### src/rtl/fifo_if.sv
// Producer/consumer bundle for the synchronous fifo.
// FIFO_ERR_FLAGS_EN adds the overflow/underflow status lines.
interface fifo_if #(
  parameter int unsigned DATA_WIDTH = 8,
  parameter int unsigned CNT_WIDTH  = 8
);
  logic [DATA_WIDTH-1:0] buf_in;
  logic                  wr_en;
  logic                  rd_en;
  logic [DATA_WIDTH-1:0] buf_out;
  logic                  buf_empty;
  logic                  buf_full;
  logic [CNT_WIDTH-1:0]  fifo_counter;
`ifdef FIFO_ERR_FLAGS_EN
  logic                  overflow;
  logic                  underflow;
`endif

  modport master (
    output buf_in, wr_en, rd_en,
`ifdef FIFO_ERR_FLAGS_EN
    input  overflow, underflow,
`endif
    input  buf_out, buf_empty, buf_full, fifo_counter
  );

  modport slave (
    input  buf_in, wr_en, rd_en,
`ifdef FIFO_ERR_FLAGS_EN
    output overflow, underflow,
`endif
    output buf_out, buf_empty, buf_full, fifo_counter
  );
endinterface

### src/rtl/fifo.sv
// Single-clock circular-buffer FIFO with level counter and registered read data.
// FIFO_ERR_FLAGS_EN adds one-cycle overflow/underflow pulses.
module fifo #(
  parameter int unsigned DATA_WIDTH = 8,
  parameter int unsigned DEPTH      = 64,
  parameter int unsigned CNT_WIDTH  = 8
) (
  input logic  clk,
  input logic  rst,
  fifo_if.slave bus
);
  localparam int unsigned PtrWidth = $clog2(DEPTH);

  logic [DATA_WIDTH-1:0] mem [DEPTH];

  logic [PtrWidth-1:0]   wr_ptr_q, wr_ptr_d;
  logic [PtrWidth-1:0]   rd_ptr_q, rd_ptr_d;
  logic [CNT_WIDTH-1:0]  count_q, count_d;
  logic [DATA_WIDTH-1:0] buf_out_q;
  logic                  empty, full;
  logic                  wr_acc, rd_acc;

  assign empty  = (count_q == '0);
  assign full   = (count_q == CNT_WIDTH'(DEPTH));
  // A write into a full buffer is allowed when the same edge frees a slot.
  assign wr_acc = bus.wr_en & (~full | bus.rd_en);
  assign rd_acc = bus.rd_en & ~empty;

  always_comb begin
    wr_ptr_d = wr_ptr_q;
    rd_ptr_d = rd_ptr_q;
    count_d  = count_q;
    if (wr_acc) wr_ptr_d = wr_ptr_q + PtrWidth'(1);
    if (rd_acc) rd_ptr_d = rd_ptr_q + PtrWidth'(1);
    unique case ({wr_acc, rd_acc})
      2'b10:   count_d = count_q + CNT_WIDTH'(1);
      2'b01:   count_d = count_q - CNT_WIDTH'(1);
      default: count_d = count_q;
    endcase
  end

  always_ff @(posedge clk or negedge rst) begin
    if (!rst) begin
      wr_ptr_q  <= '0;
      rd_ptr_q  <= '0;
      count_q   <= '0;
      buf_out_q <= '0;
    end else begin
      wr_ptr_q <= wr_ptr_d;
      rd_ptr_q <= rd_ptr_d;
      count_q  <= count_d;
      if (rd_acc) buf_out_q <= mem[rd_ptr_q];
    end
  end

  // Storage is deliberately not reset.
  always_ff @(posedge clk) begin
    if (wr_acc) mem[wr_ptr_q] <= bus.buf_in;
  end

  assign bus.buf_out      = buf_out_q;
  assign bus.buf_empty    = empty;
  assign bus.buf_full     = full;
  assign bus.fifo_counter = count_q;

`ifdef FIFO_ERR_FLAGS_EN
  logic overflow_q, underflow_q;

  always_ff @(posedge clk or negedge rst) begin
    if (!rst) begin
      overflow_q  <= 1'b0;
      underflow_q <= 1'b0;
    end else begin
      overflow_q  <= bus.wr_en & full & ~bus.rd_en;
      underflow_q <= bus.rd_en & empty;
    end
  end

  assign bus.overflow  = overflow_q;
  assign bus.underflow = underflow_q;
`endif
endmodule

### src/flat_wrapper.sv
// flat-port wrapper written by rule: the top's interface ports become plain ports
module fifo_flat 
#(
  parameter int unsigned DATA_WIDTH = 8,
  parameter int unsigned DEPTH      = 64,
  parameter int unsigned CNT_WIDTH  = 8
)
  (clk, rst, bus_buf_in, bus_wr_en, bus_rd_en, bus_buf_out, bus_buf_empty, bus_buf_full, bus_fifo_counter);
  fifo_if #(.DATA_WIDTH(DATA_WIDTH), .CNT_WIDTH(CNT_WIDTH)) bus_i ();
  input logic clk;
  input logic rst;
  input wire logic [$bits(bus_i.buf_in)-1:0] bus_buf_in;
  input wire logic [$bits(bus_i.wr_en)-1:0] bus_wr_en;
  input wire logic [$bits(bus_i.rd_en)-1:0] bus_rd_en;
  output wire logic [$bits(bus_i.buf_out)-1:0] bus_buf_out;
  output wire logic [$bits(bus_i.buf_empty)-1:0] bus_buf_empty;
  output wire logic [$bits(bus_i.buf_full)-1:0] bus_buf_full;
  output wire logic [$bits(bus_i.fifo_counter)-1:0] bus_fifo_counter;
  assign bus_i.buf_in = bus_buf_in;
  assign bus_i.wr_en = bus_wr_en;
  assign bus_i.rd_en = bus_rd_en;
  assign bus_buf_out = bus_i.buf_out;
  assign bus_buf_empty = bus_i.buf_empty;
  assign bus_buf_full = bus_i.buf_full;
  assign bus_fifo_counter = bus_i.fifo_counter;
  fifo #(.DATA_WIDTH(DATA_WIDTH), .DEPTH(DEPTH), .CNT_WIDTH(CNT_WIDTH)) u_core (.clk(clk), .rst(rst), .bus(bus_i));
endmodule
### config.mk
export PLATFORM = ihp-sg13g2
export DESIGN_NAME = fifo_flat
export DESIGN_NICKNAME = d
export VERILOG_FILES = /design/src/rtl/fifo_if.sv /design/src/rtl/fifo.sv /design/src/flat_wrapper.sv
export SDC_FILE = /design/constraint.sdc
export NUM_CORES = 1
export LEC_CHECK = 0
export BUFFER_PORTS_ARGS = -buffer_cell sg13g2_buf_2
export CORE_ASPECT_RATIO = 1.5
export CORE_UTILIZATION = 50
export DETAILED_ROUTE_END_ITERATION = 10
export GPL_ROUTABILITY_DRIVEN = 0
export MAX_ROUTING_LAYER = Metal4
export PLACE_DENSITY_LB_ADDON = 0.25
export SKIP_LAST_GASP = 1
export SLEW_MARGIN = 15
export SYNTH_ARGS = -nofsm -noshare
export SYNTH_HDL_FRONTEND = slang
export SYNTH_SLANG_ARGS = --single-unit
### constraint.sdc
create_clock -name clk -period 1.49 [get_ports clk]
set_clock_uncertainty 0.05 [all_clocks]
set_input_delay 0.0745 -clock clk [delete_from_list [all_inputs] [get_ports clk]]
set_output_delay 0.0745 -clock clk [all_outputs]
set_load 0.1 [all_outputs]
Word level (Yosys, flattened, before mapping):

Memory sizes are Yosys's and may differ from the RTL's. A register that Yosys moved wholly into a read port is not among the register bits.
Index checks and enable logic that the tools add are counted.

* register bits: 20
* latch bits: 0
* bits in writable memories: 512
* bits in read-only memories: 0
* output and inout bits: 18
* word-level logic and storage cells: 22
* memories kept: 1

* add/subtract/negate cells: 4
* multiply operators: 0
* divide/modulo/power cells: 0
* magnitude comparators: 0
* eq/ne operators: 3
* shifts and indexed selects: 0
* multiplexer cells: 3
* bitwise logic cells: 5
* reduce and logical (&&, ||, !) cells: 3

Memories
* u_core.mem: words 64, width 8, rd ports 1, clocked after memory_dff 1, write ports 1, RTL line fifo.sv:14 `logic [DATA_WIDTH-1:0] mem [DEPTH];`

Operators with widths (number)
* $pmux 8 s2: 1
* $add 6x1->6 const B: 2
* $add 8x1->8 const B: 1
* $eq 8x7->1 const B: 1
* $logic_not 8->1: 1
* $sub 8x1->8 const B: 1
* $and 1x1->1: 2
* $eq 2x1->1 const B: 1
* $eq 2x2->1 const B: 1
* $mux 1: 2
* $not 1->1: 2
* $reduce_bool 2->1: 1
* $logic_not 1->1: 1
* $or 1x1->1: 1

Longest topological paths before layout:

Gate-level depths: netlist of the first run.

* depth after elaboration: 6
* mapped depth: 11
* gate-level depth less buffers: 7

Worst setup path after synthesis of the first run:

Ideal clock, no wire load.

* kind: register to register
* start: register u_core.count_q[0], in the netlist u_core.bus.fifo_counter[0]
* end: memory u_core.mem[25][7]
* arrival: 1.804 ns
* data required time: 1.318 ns
* slack: -0.487 ns
* cell stages (with the launch flop): 12
* cell sequence: dfrbpq_1 -> buf_4 -> nor3_2 -> nand3_1 -> inv_2 -> a21oi_2 -> buf_8 -> nand4_1 -> buf_8 -> nor2_2 -> buf_8 -> mux2_1

* word-level cells in the longest chain between the ends: 6

Ends and longest elaborated chain
* start: declaration: RTL line fifo.sv:18 `logic [CNT_WIDTH-1:0] count_q, count_d;`
* start signal: assignment: RTL line fifo.sv:51 `count_q <= count_d;`
* $eq 8x7->1: RTL line fifo.sv:24 `assign full = (count_q == CNT_WIDTH'(DEPTH));`
* via bus_buf_full: RTL line flat_wrapper.sv:17 `output wire logic [$bits(bus_i.buf_full)-1:0] bus_buf_full;`
* $not 1->1: RTL line fifo.sv:26 `assign wr_acc = bus.wr_en & (~full | bus.rd_en);`
* $or 1x1->1: RTL line fifo.sv:26
* $and 1x1->1: RTL line fifo.sv:26
* $mux 1: RTL line fifo.sv:58 `if (wr_acc) mem[wr_ptr_q] <= bus.buf_in;`
* $mux 1 (implied by the code): RTL line fifo.sv:58
* end: declaration: RTL line fifo.sv:14

The timed path passes the listed nets, and every way through them passes these cells.

==> results of run 1 <==
## layer usage
metal   vias up  part of all wire
Metal5        -                 0
Metal4        0             0.039
Metal3      355              0.40
Metal2     7584              0.56
Metal1     8139                 -
## flip-flops by register name, summed over array words and instances (netlist names)
signal and flops:
u_core.mem 512, u_core.bus.fifo_counter 8, u_core.bus.buf_out 8, u_core.rd_ptr_q 6, u_core.wr_ptr_q 6
## where the power goes
group | switching (mW) | internal (mW)
logic | 7.45 | 10.1
clock network | 4.49 | 9.45
registers | 2.06 | 27.4
## cell families (layout without fill, tap and decap cells)
group                     Yosys count  after routing
buffers and inverters             225            509
AOI/OAI and AO/OA                  72             72
muxes                             679            679
xor gates and xnor gates           18             18
and+or+nand+nor                   272            272
DFF                               540            540
other                               1            512
## worst reg2reg max path, stage delays in order (launching register included)
cell and delay, ns:
dfrbpq_2 0.25, buf_16 0.12, buf_1 0.13, mux4_1 0.26, mux4_1 0.26, o21ai_1 0.21
a221oi_1 0.13
## metrics by stage
step | hold WS (ns) | setup WS (ns) | TNS (ns) | power [mW]
3_5_place_dp | 0.252 | -0.272 | -34.05 | 46.2
2_1_floorplan | 0.122 | -0.203 | -86.23 | 41.0
4_1_cts | 0.0121 | -0.103 | -1.91 | 60.8
6_report | 0.0620 | -0.0732 | -4.79 | 60.9
5_1_grt | 0.0194 | -0.165 | -38.86 | 62.9
3_3_place_gp | 0.245 | -0.254 | -35.98 | 45.8
## synth_stat cells (14+ instances only)
| cell type | number |
|---|---|
| buf_1 | 70 |
| buf_2 | 27 |
| buf_4 | 41 |
| buf_8 | 75 |
| dfrbpq_1 | 540 |
| mux2_1 | 561 |
| mux4_1 | 118 |
| nand2_1 | 31 |
| nand2_2 | 17 |
| nand2b_1 | 32 |
| nand3_1 | 14 |
| nand4_1 | 15 |
| nor2_1 | 54 |
| nor2_2 | 48 |
| o21ai_1 | 46 |
## layout make-up
type | instances | area (µm²) | area share
multi-input cells | 1041 | 18400 | 0.313
flip-flops and latches | 540 | 26500 | 0.451
repair buffers | 400 | 5640 | 0.0961
inverters | 11 | 83.5 | 0.00142
clock buffers | 97 | 4400 | 0.0750
clock inverters | 1 | 10.9 | 0.000185
tie cells | 512 | 3720 | 0.0633
## what timing repair did
| action | in CTS | in global routing |
|---|---|---|
| hold buffers | 7 | 0 |
| pin swaps | 68 | 29 |
| resized for setup | 35 | 30 |
| setup buffers | 73 | 14 |
| hold endpoints to repair | 15 | 0 |
| setup endpoints to repair | 520 | 532 |
## how the worst max path moves through the flow
stage	startpoint	to	slack (ns)	cells past startpoint
2_1_floorplan	u_core.bus.fifo_counter[4]	u_core.mem[24][7]	-0.20	11
3_3_place_gp	u_core.rd_ptr_q[1]	u_core.bus.buf_out[5]	-0.25	7
3_5_place_dp	u_core.rd_ptr_q[1]	u_core.bus.buf_out[5]	-0.27	7
4_1_cts	u_core.rd_ptr_q[0]	u_core.bus.buf_out[6]	-0.10	8
5_1_grt	u_core.rd_ptr_q[0]	u_core.bus.buf_out[4]	-0.16	8
6_report	u_core.rd_ptr_q[0]	u_core.bus.buf_out[7]	-0.07	6
==> impl_metrics.py, run 1 <==
metrics = {
    "global_routing": {
        "grt_pass1_vias": 17267,
        "grt_max_degree": 17,
        "antenna_found_initial": 2,
        "grtUsagemetal3": 0.149,
        "grt.overflow.total": 0,
        "grtUsagemetal2": 0.262,
        "grt_pass1_wl_mm": 138,
        "use_metal4": 0.00732,
        "busiest_layer": "Metal2",
        "grtUsageTotal": 0.140,
    },
    "synthesis": {
        "synth_xor_area_frac": 0.00545,
        "synth_comb_area_leader": "multiplexers",
        "ys_ff_latch": 540,
        "synth_warnings": 1,
        "synthTopCellsByArea": "dfrbpq_1, mux2_1, mux4_1",
        "synthesis.area_mm2": 0.0480,
        "synthCells": 1807,
        "synth_top_area_cell": "dfrbpq_1",
        "synth_compound_area_frac": 0.0148,
        "synthSimpleGateAreaFrac": 0.0547,
        "yosysSeqAreaShare": 0.551,
        "yosysTopAreaCellShare": 0.551,
        "synth_flop_cell": "dfrbpq_1",
        "avgSynthCellArea_um2": 26.5,
        "synth.distinct_cells": 40,
        "synth_mux_area_frac": 0.306,
    },
    "timing": {
        "relSlewSlack": 0.858,
        "max_freq_mhz": 640,
        "finalSetupViolCount": 253,
        "layout_min_cycle_time_ns": 1.56,
        "tightest_slew_ns": 0.356,
        "rsz0062_at_grt": "yes",
        "drv_slew": 0,
        "period_share": 1.05,
        "fin_ws_ns": -0.0732,
        "final_hold_viol_count": 0,
        "drv_fanout": 1,
    },
    "min_path": {
        "whs_endpoint": "u_core.mem[27][4]",
        "hold_class": "in -> reg",
        "worstHoldStart": "bus_buf_in[4]",
        "holdPathStages": 2,
    },
    "worst_setup_path": {
        "r2r_cells": 6,
        "critPathBufInv": 2,
        "end_kind": "flip-flop",
        "rr_endpoint": "u_core.bus.buf_out[7]",
        "crit_arrival_ns": 1.70,
        "worstSetupPathType": "reg -> reg",
        "cp-start-kind": "flip-flop",
        "critical_path.max_stage_delay_ns": 0.26,
        "slowest_stage": "mux4_1",
        "crit_family": "multiplexers",
        "worst-r2r-setup-slack_ns": -0.07,
        "crit_fanout": 7,
        "path_cells": "buf_16, buf_1, mux4_1, mux4_1, o21ai_1, a221oi_1",
        "required_ns": 1.62,
        "r2r-start": "u_core.rd_ptr_q[0]",
        "cp_common_cell": "mux4_1",
    },
    "floorplanning": {
        "die_w_um": 288,
        "fp.dieH_um": 414,
        "io_pins": 30,
        "start_util": 0.508,
        "die-area_mm2": 0.119,
        "core_mm2": 0.0945,
        "tap_cells": 0,
        "rows": 99,
    },
    "detailed_routing": {
        "ant_nets": 0,
        "wl_metal2_mm": 52.4,
        "wl_per_cell_um": 36.0,
        "wl_metal3_mm": 37.7,
        "wl_metal4_mm": 3.63,
        "vias_per_cell": 6.18,
        "vias": 16078,
        "dr.first_iter.drc_count": 1045,
        "wl_mm": 93.7,
        "first_pass_iters": 5,
        "drc_errors": 0,
    },
    "outcome": {
        "status": "finished with violations",
        "violations": "fanout limit, setup timing",
    },
    "power_and_ir_drop": {
        "p_per_area_mw_per_mm2": 1040,
        "p_leak_nw": 2730,
        "peakVddDrop_mv": 18.0,
    },
    "clock_network": {
        "numCtsBuffers": 85,
        "cts-root-buf": "buf_16",
        "clock_sinks": 540,
        "cts_tree": "built",
        "htree_levels": 4,
        "clk_latency_ns": 0.32,
        "clockBufferDepth": 3,
        "clkTransAtPathRegs_ns": 0.02,
    },
    "placement": {
        "portBuffers": 29,
        "dp_hpwl_mm": 69.7,
        "placed_area_mm2": 0.0522,
        "dp_cells": 2414,
    },
    "flow_run": {
        "maxCapViolations": 0,
    },
    "finish": {
        "final_layout_size_suffix_gt1_frac": 0.166,
        "postLayoutCellArea_mm2": 0.0587,
        "final_cell_mix": "mux2_1, dfrbpq_1, tiehi",
        "area_growth_pct": 22.3,
        "mostFrequentLayoutCell": "mux2_1",
        "stdcell_count": 2602,
        "num_antenna_cells": 0,
        "utilization": 0.621,
        "fillers": 4269,
        "fin_nets": 2603,
    },
}
(Power assumes the default switching activity.)
==> run 2: changes to the inputs <==
--- a/config.mk
+++ b/config.mk
@@ -5,13 +5,14 @@
 export SDC_FILE = /design/constraint.sdc
 export NUM_CORES = 1
 export LEC_CHECK = 0
-export BUFFER_PORTS_ARGS = -buffer_cell sg13g2_buf_2
+export BUFFER_PORTS_ARGS = -buffer_cell sg13g2_buf_4
 export CORE_ASPECT_RATIO = 1.5
 export CORE_UTILIZATION = 50
 export DETAILED_ROUTE_END_ITERATION = 10
 export GPL_ROUTABILITY_DRIVEN = 0
 export MAX_ROUTING_LAYER = Metal4
 export PLACE_DENSITY_LB_ADDON = 0.25
+export SETUP_SLACK_MARGIN = 0.3
 export SKIP_LAST_GASP = 1
 export SLEW_MARGIN = 15
 export SYNTH_ARGS = -nofsm -noshare
==> impl_metrics.py, run 2 (synthesis gave the netlist of run 1 again) <==
metrics = {
    "finish": {
        "mostFrequentLayoutCell": "mux2_1",
        "num_antenna_cells": 0,
        "largest_reg_flops": 512,
        "largest-register": "u_core.mem",
        "area_growth_pct": 23.7,
        "postLayoutCellArea_mm2": 0.0593,
        "fin_nets": 2647,
        "final_cell_mix": "mux2_1, dfrbpq_1, tiehi",
        "final_layout_size_suffix_gt1_frac": 0.176,
    },
    "timing": {
        "drv_slew": 0,
        "drv_fanout": 1,
        "fin_ws_ns": -0.0915,
        "tightest_slew_ns": 0.452,
        "period_share": 1.06,
        "max_freq_mhz": 632,
        "relSlewSlack": 0.820,
        "finalSetupViolCount": 159,
        "layout_min_cycle_time_ns": 1.58,
        "final_hold_viol_count": 0,
        "rsz0062_at_grt": "yes",
    },
    "detailed_routing": {
        "wl_mm": 95.1,
        "wl_per_cell_um": 36.0,
        "vias": 16519,
        "drc_errors": 0,
        "wl_metal2_mm": 54.6,
        "wl_metal4_mm": 2.98,
        "dr.first_iter.drc_count": 1103,
        "vias_per_cell": 6.24,
        "first_pass_iters": 5,
        "wl_metal3_mm": 37.5,
        "ant_nets": 0,
    },
    "global_routing": {
        "grt_pass1_wl_mm": 140,
        "grt_max_degree": 17,
        "grtUsageTotal": 0.141,
        "grt.overflow.total": 0,
        "antenna_found_initial": 2,
        "grt_pass1_vias": 17428,
    },
    "clock_network": {
        "clockBufferDepth": 3,
        "clk_latency_ns": 0.33,
        "cts-root-buf": "buf_16",
        "htree_levels": 4,
        "cts_tree": "built",
        "clkTransAtPathRegs_ns": 0.03,
        "clock_sinks": 540,
        "numCtsBuffers": 85,
    },
    "floorplanning": {
        "start_util": 0.508,
        "core_mm2": 0.0945,
        "die-area_mm2": 0.119,
        "io_pins": 30,
        "die_w_um": 288,
        "rows": 99,
        "fp.dieH_um": 414,
        "tap_cells": 0,
    },
    "power_and_ir_drop": {
        "p_int_mw": 46.8,
        "seqPwrFrac": 0.484,
        "netSwitchingFraction": 0.231,
        "p_per_area_mw_per_mm2": 1030,
        "p_clk_frac": 0.229,
        "p_leak_nw": 2710,
        "peakVddDrop_mv": 17.5,
        "totalPowerFinal_mw": 60.9,
        "power.switching_mw": 14.1,
        "pwr-share-comb": 0.287,
    },
    "outcome": {
        "status": "finished with violations",
        "violations": "fanout limit, setup timing",
    },
    "worst_setup_path": {
        "worstSetupPathType": "reg -> reg",
        "required_ns": 1.60,
        "r2r_cells": 10,
        "cp-start-kind": "flip-flop",
        "crit_end": "u_core.bus.buf_out[4]",
        "setup.worst_path.start": "u_core.rd_ptr_q[0]",
        "end_kind": "flip-flop",
        "rr_endpoint": "u_core.bus.buf_out[4]",
        "crit_fanout": 6,
        "crit_arrival_ns": 1.69,
        "worst-r2r-setup-slack_ns": -0.09,
        "r2r-start": "u_core.rd_ptr_q[0]",
    },
    "placement": {
        "dp_hpwl_mm": 69.9,
        "portBuffers": 29,
        "placed_area_mm2": 0.0525,
    },
    "min_path": {
        "hold_class": "in -> reg",
        "holdPathStages": 4,
    },
    "flow_run": {
        "maxCapViolations": 0,
    },
}
==> run 2: changes by cell type in the layout (fill, tap and decap cells not counted), moves of 4 or more <==
cell / before / now
buf_4: 28 / 56
buf_1: 168 / 190
buf_2: 80 / 71
nor2_1: 51 / 44
nor2_2: 51 / 58
nor3_1: 12 / 7
nor3_2: 4 / 9
nand2_1: 30 / 26
nand2_2: 18 / 22
==> run 2: critical path, cell delays in order, from the launching register on <==
cell,delay [ns]
dfrbpq_2,0.21
buf_8,0.11
buf_8,0.09
buf_2,0.09
nand2b_1,0.04
o21ai_1,0.06
mux4_1,0.27
a22oi_1,0.15
nand4_1,0.14
buf_2,0.12
o21ai_1,0.07
==> run 2: worst min path at each step <==
| stage | from | endpoint |
|---|---|---|
| 3_5_place_dp | rst | u_core.bus.buf_out[0] |
| 2_1_floorplan | rst | u_core.bus.buf_out[0] |
| 6_report | bus_buf_in[6] | u_core.mem[5][6] |
| 3_3_place_gp | rst | u_core.bus.buf_out[0] |
| 5_1_grt | bus_buf_in[6] | u_core.mem[5][6] |
| 4_1_cts | bus_buf_in[6] | u_core.mem[5][6] |
==> run 2: area by class of cell <==
| cell class | instances | area, µm² |
|---|---|---|
| fillers | 4194 | 35200 |
| flip-flops and latches | 540 | 26500 |
| multi-input cells | 1041 | 18400 |
| repair buffers | 444 | 6200 |
| clock buffers | 97 | 4400 |
| tie cells | 512 | 3720 |
| inverters | 11 | 83.5 |
| clock inverters | 1 | 10.9 |
==> run 2: power by group through the flow <==
| stage | Sequential [mW] | Clock, mW | Combinational [mW] |
|---|---|---|---|
| after floorplan | 29.4 | 0 | 11.7 |
| after global placement | 29.4 | 0 | 16.3 |
| after detailed placement | 29.6 | 0 | 16.4 |
| after CTS | 29.5 | 14.0 | 16.9 |
| after global routing | 29.9 | 14.5 | 18.4 |
| final | 29.5 | 14.0 | 17.5 |
==> run 2: through the flow <==
stage	setup TNS [ns]	worst slack [ns]	utilization	cells	hold WS [ns]
2_1_floorplan	-87.63	-0.203	-	2318	0.122
3_3_place_gp	-36.62	-0.180	0.555	2432	0.248
3_5_place_dp	-33.28	-0.517	0.555	2434	0.252
4_1_cts	-0.726	-0.106	0.618	2606	0.00789
5_1_grt	-24.26	-0.202	0.628	2646	0.0345
6_report	-4.83	-0.0915	0.628	2646	0.0593
==> run 2: timing repair <==
action,4_1_cts,5_1_grt
pin swaps,54,63
setup buffers,65,40
gates resized for setup,23,72
hold buffers,9,0
hold endpoints to repair,30,0
endpoints found under the setup margin,541,543
==> run 2: routing by layer <==
layer,up-vias,share of wire,GRT usage
Metal1,8222,-,-
Metal2,7889,0.57,0.273
Metal3,408,0.39,0.148
Metal4,0,0.031,0.00127
Metal5,-,0,-
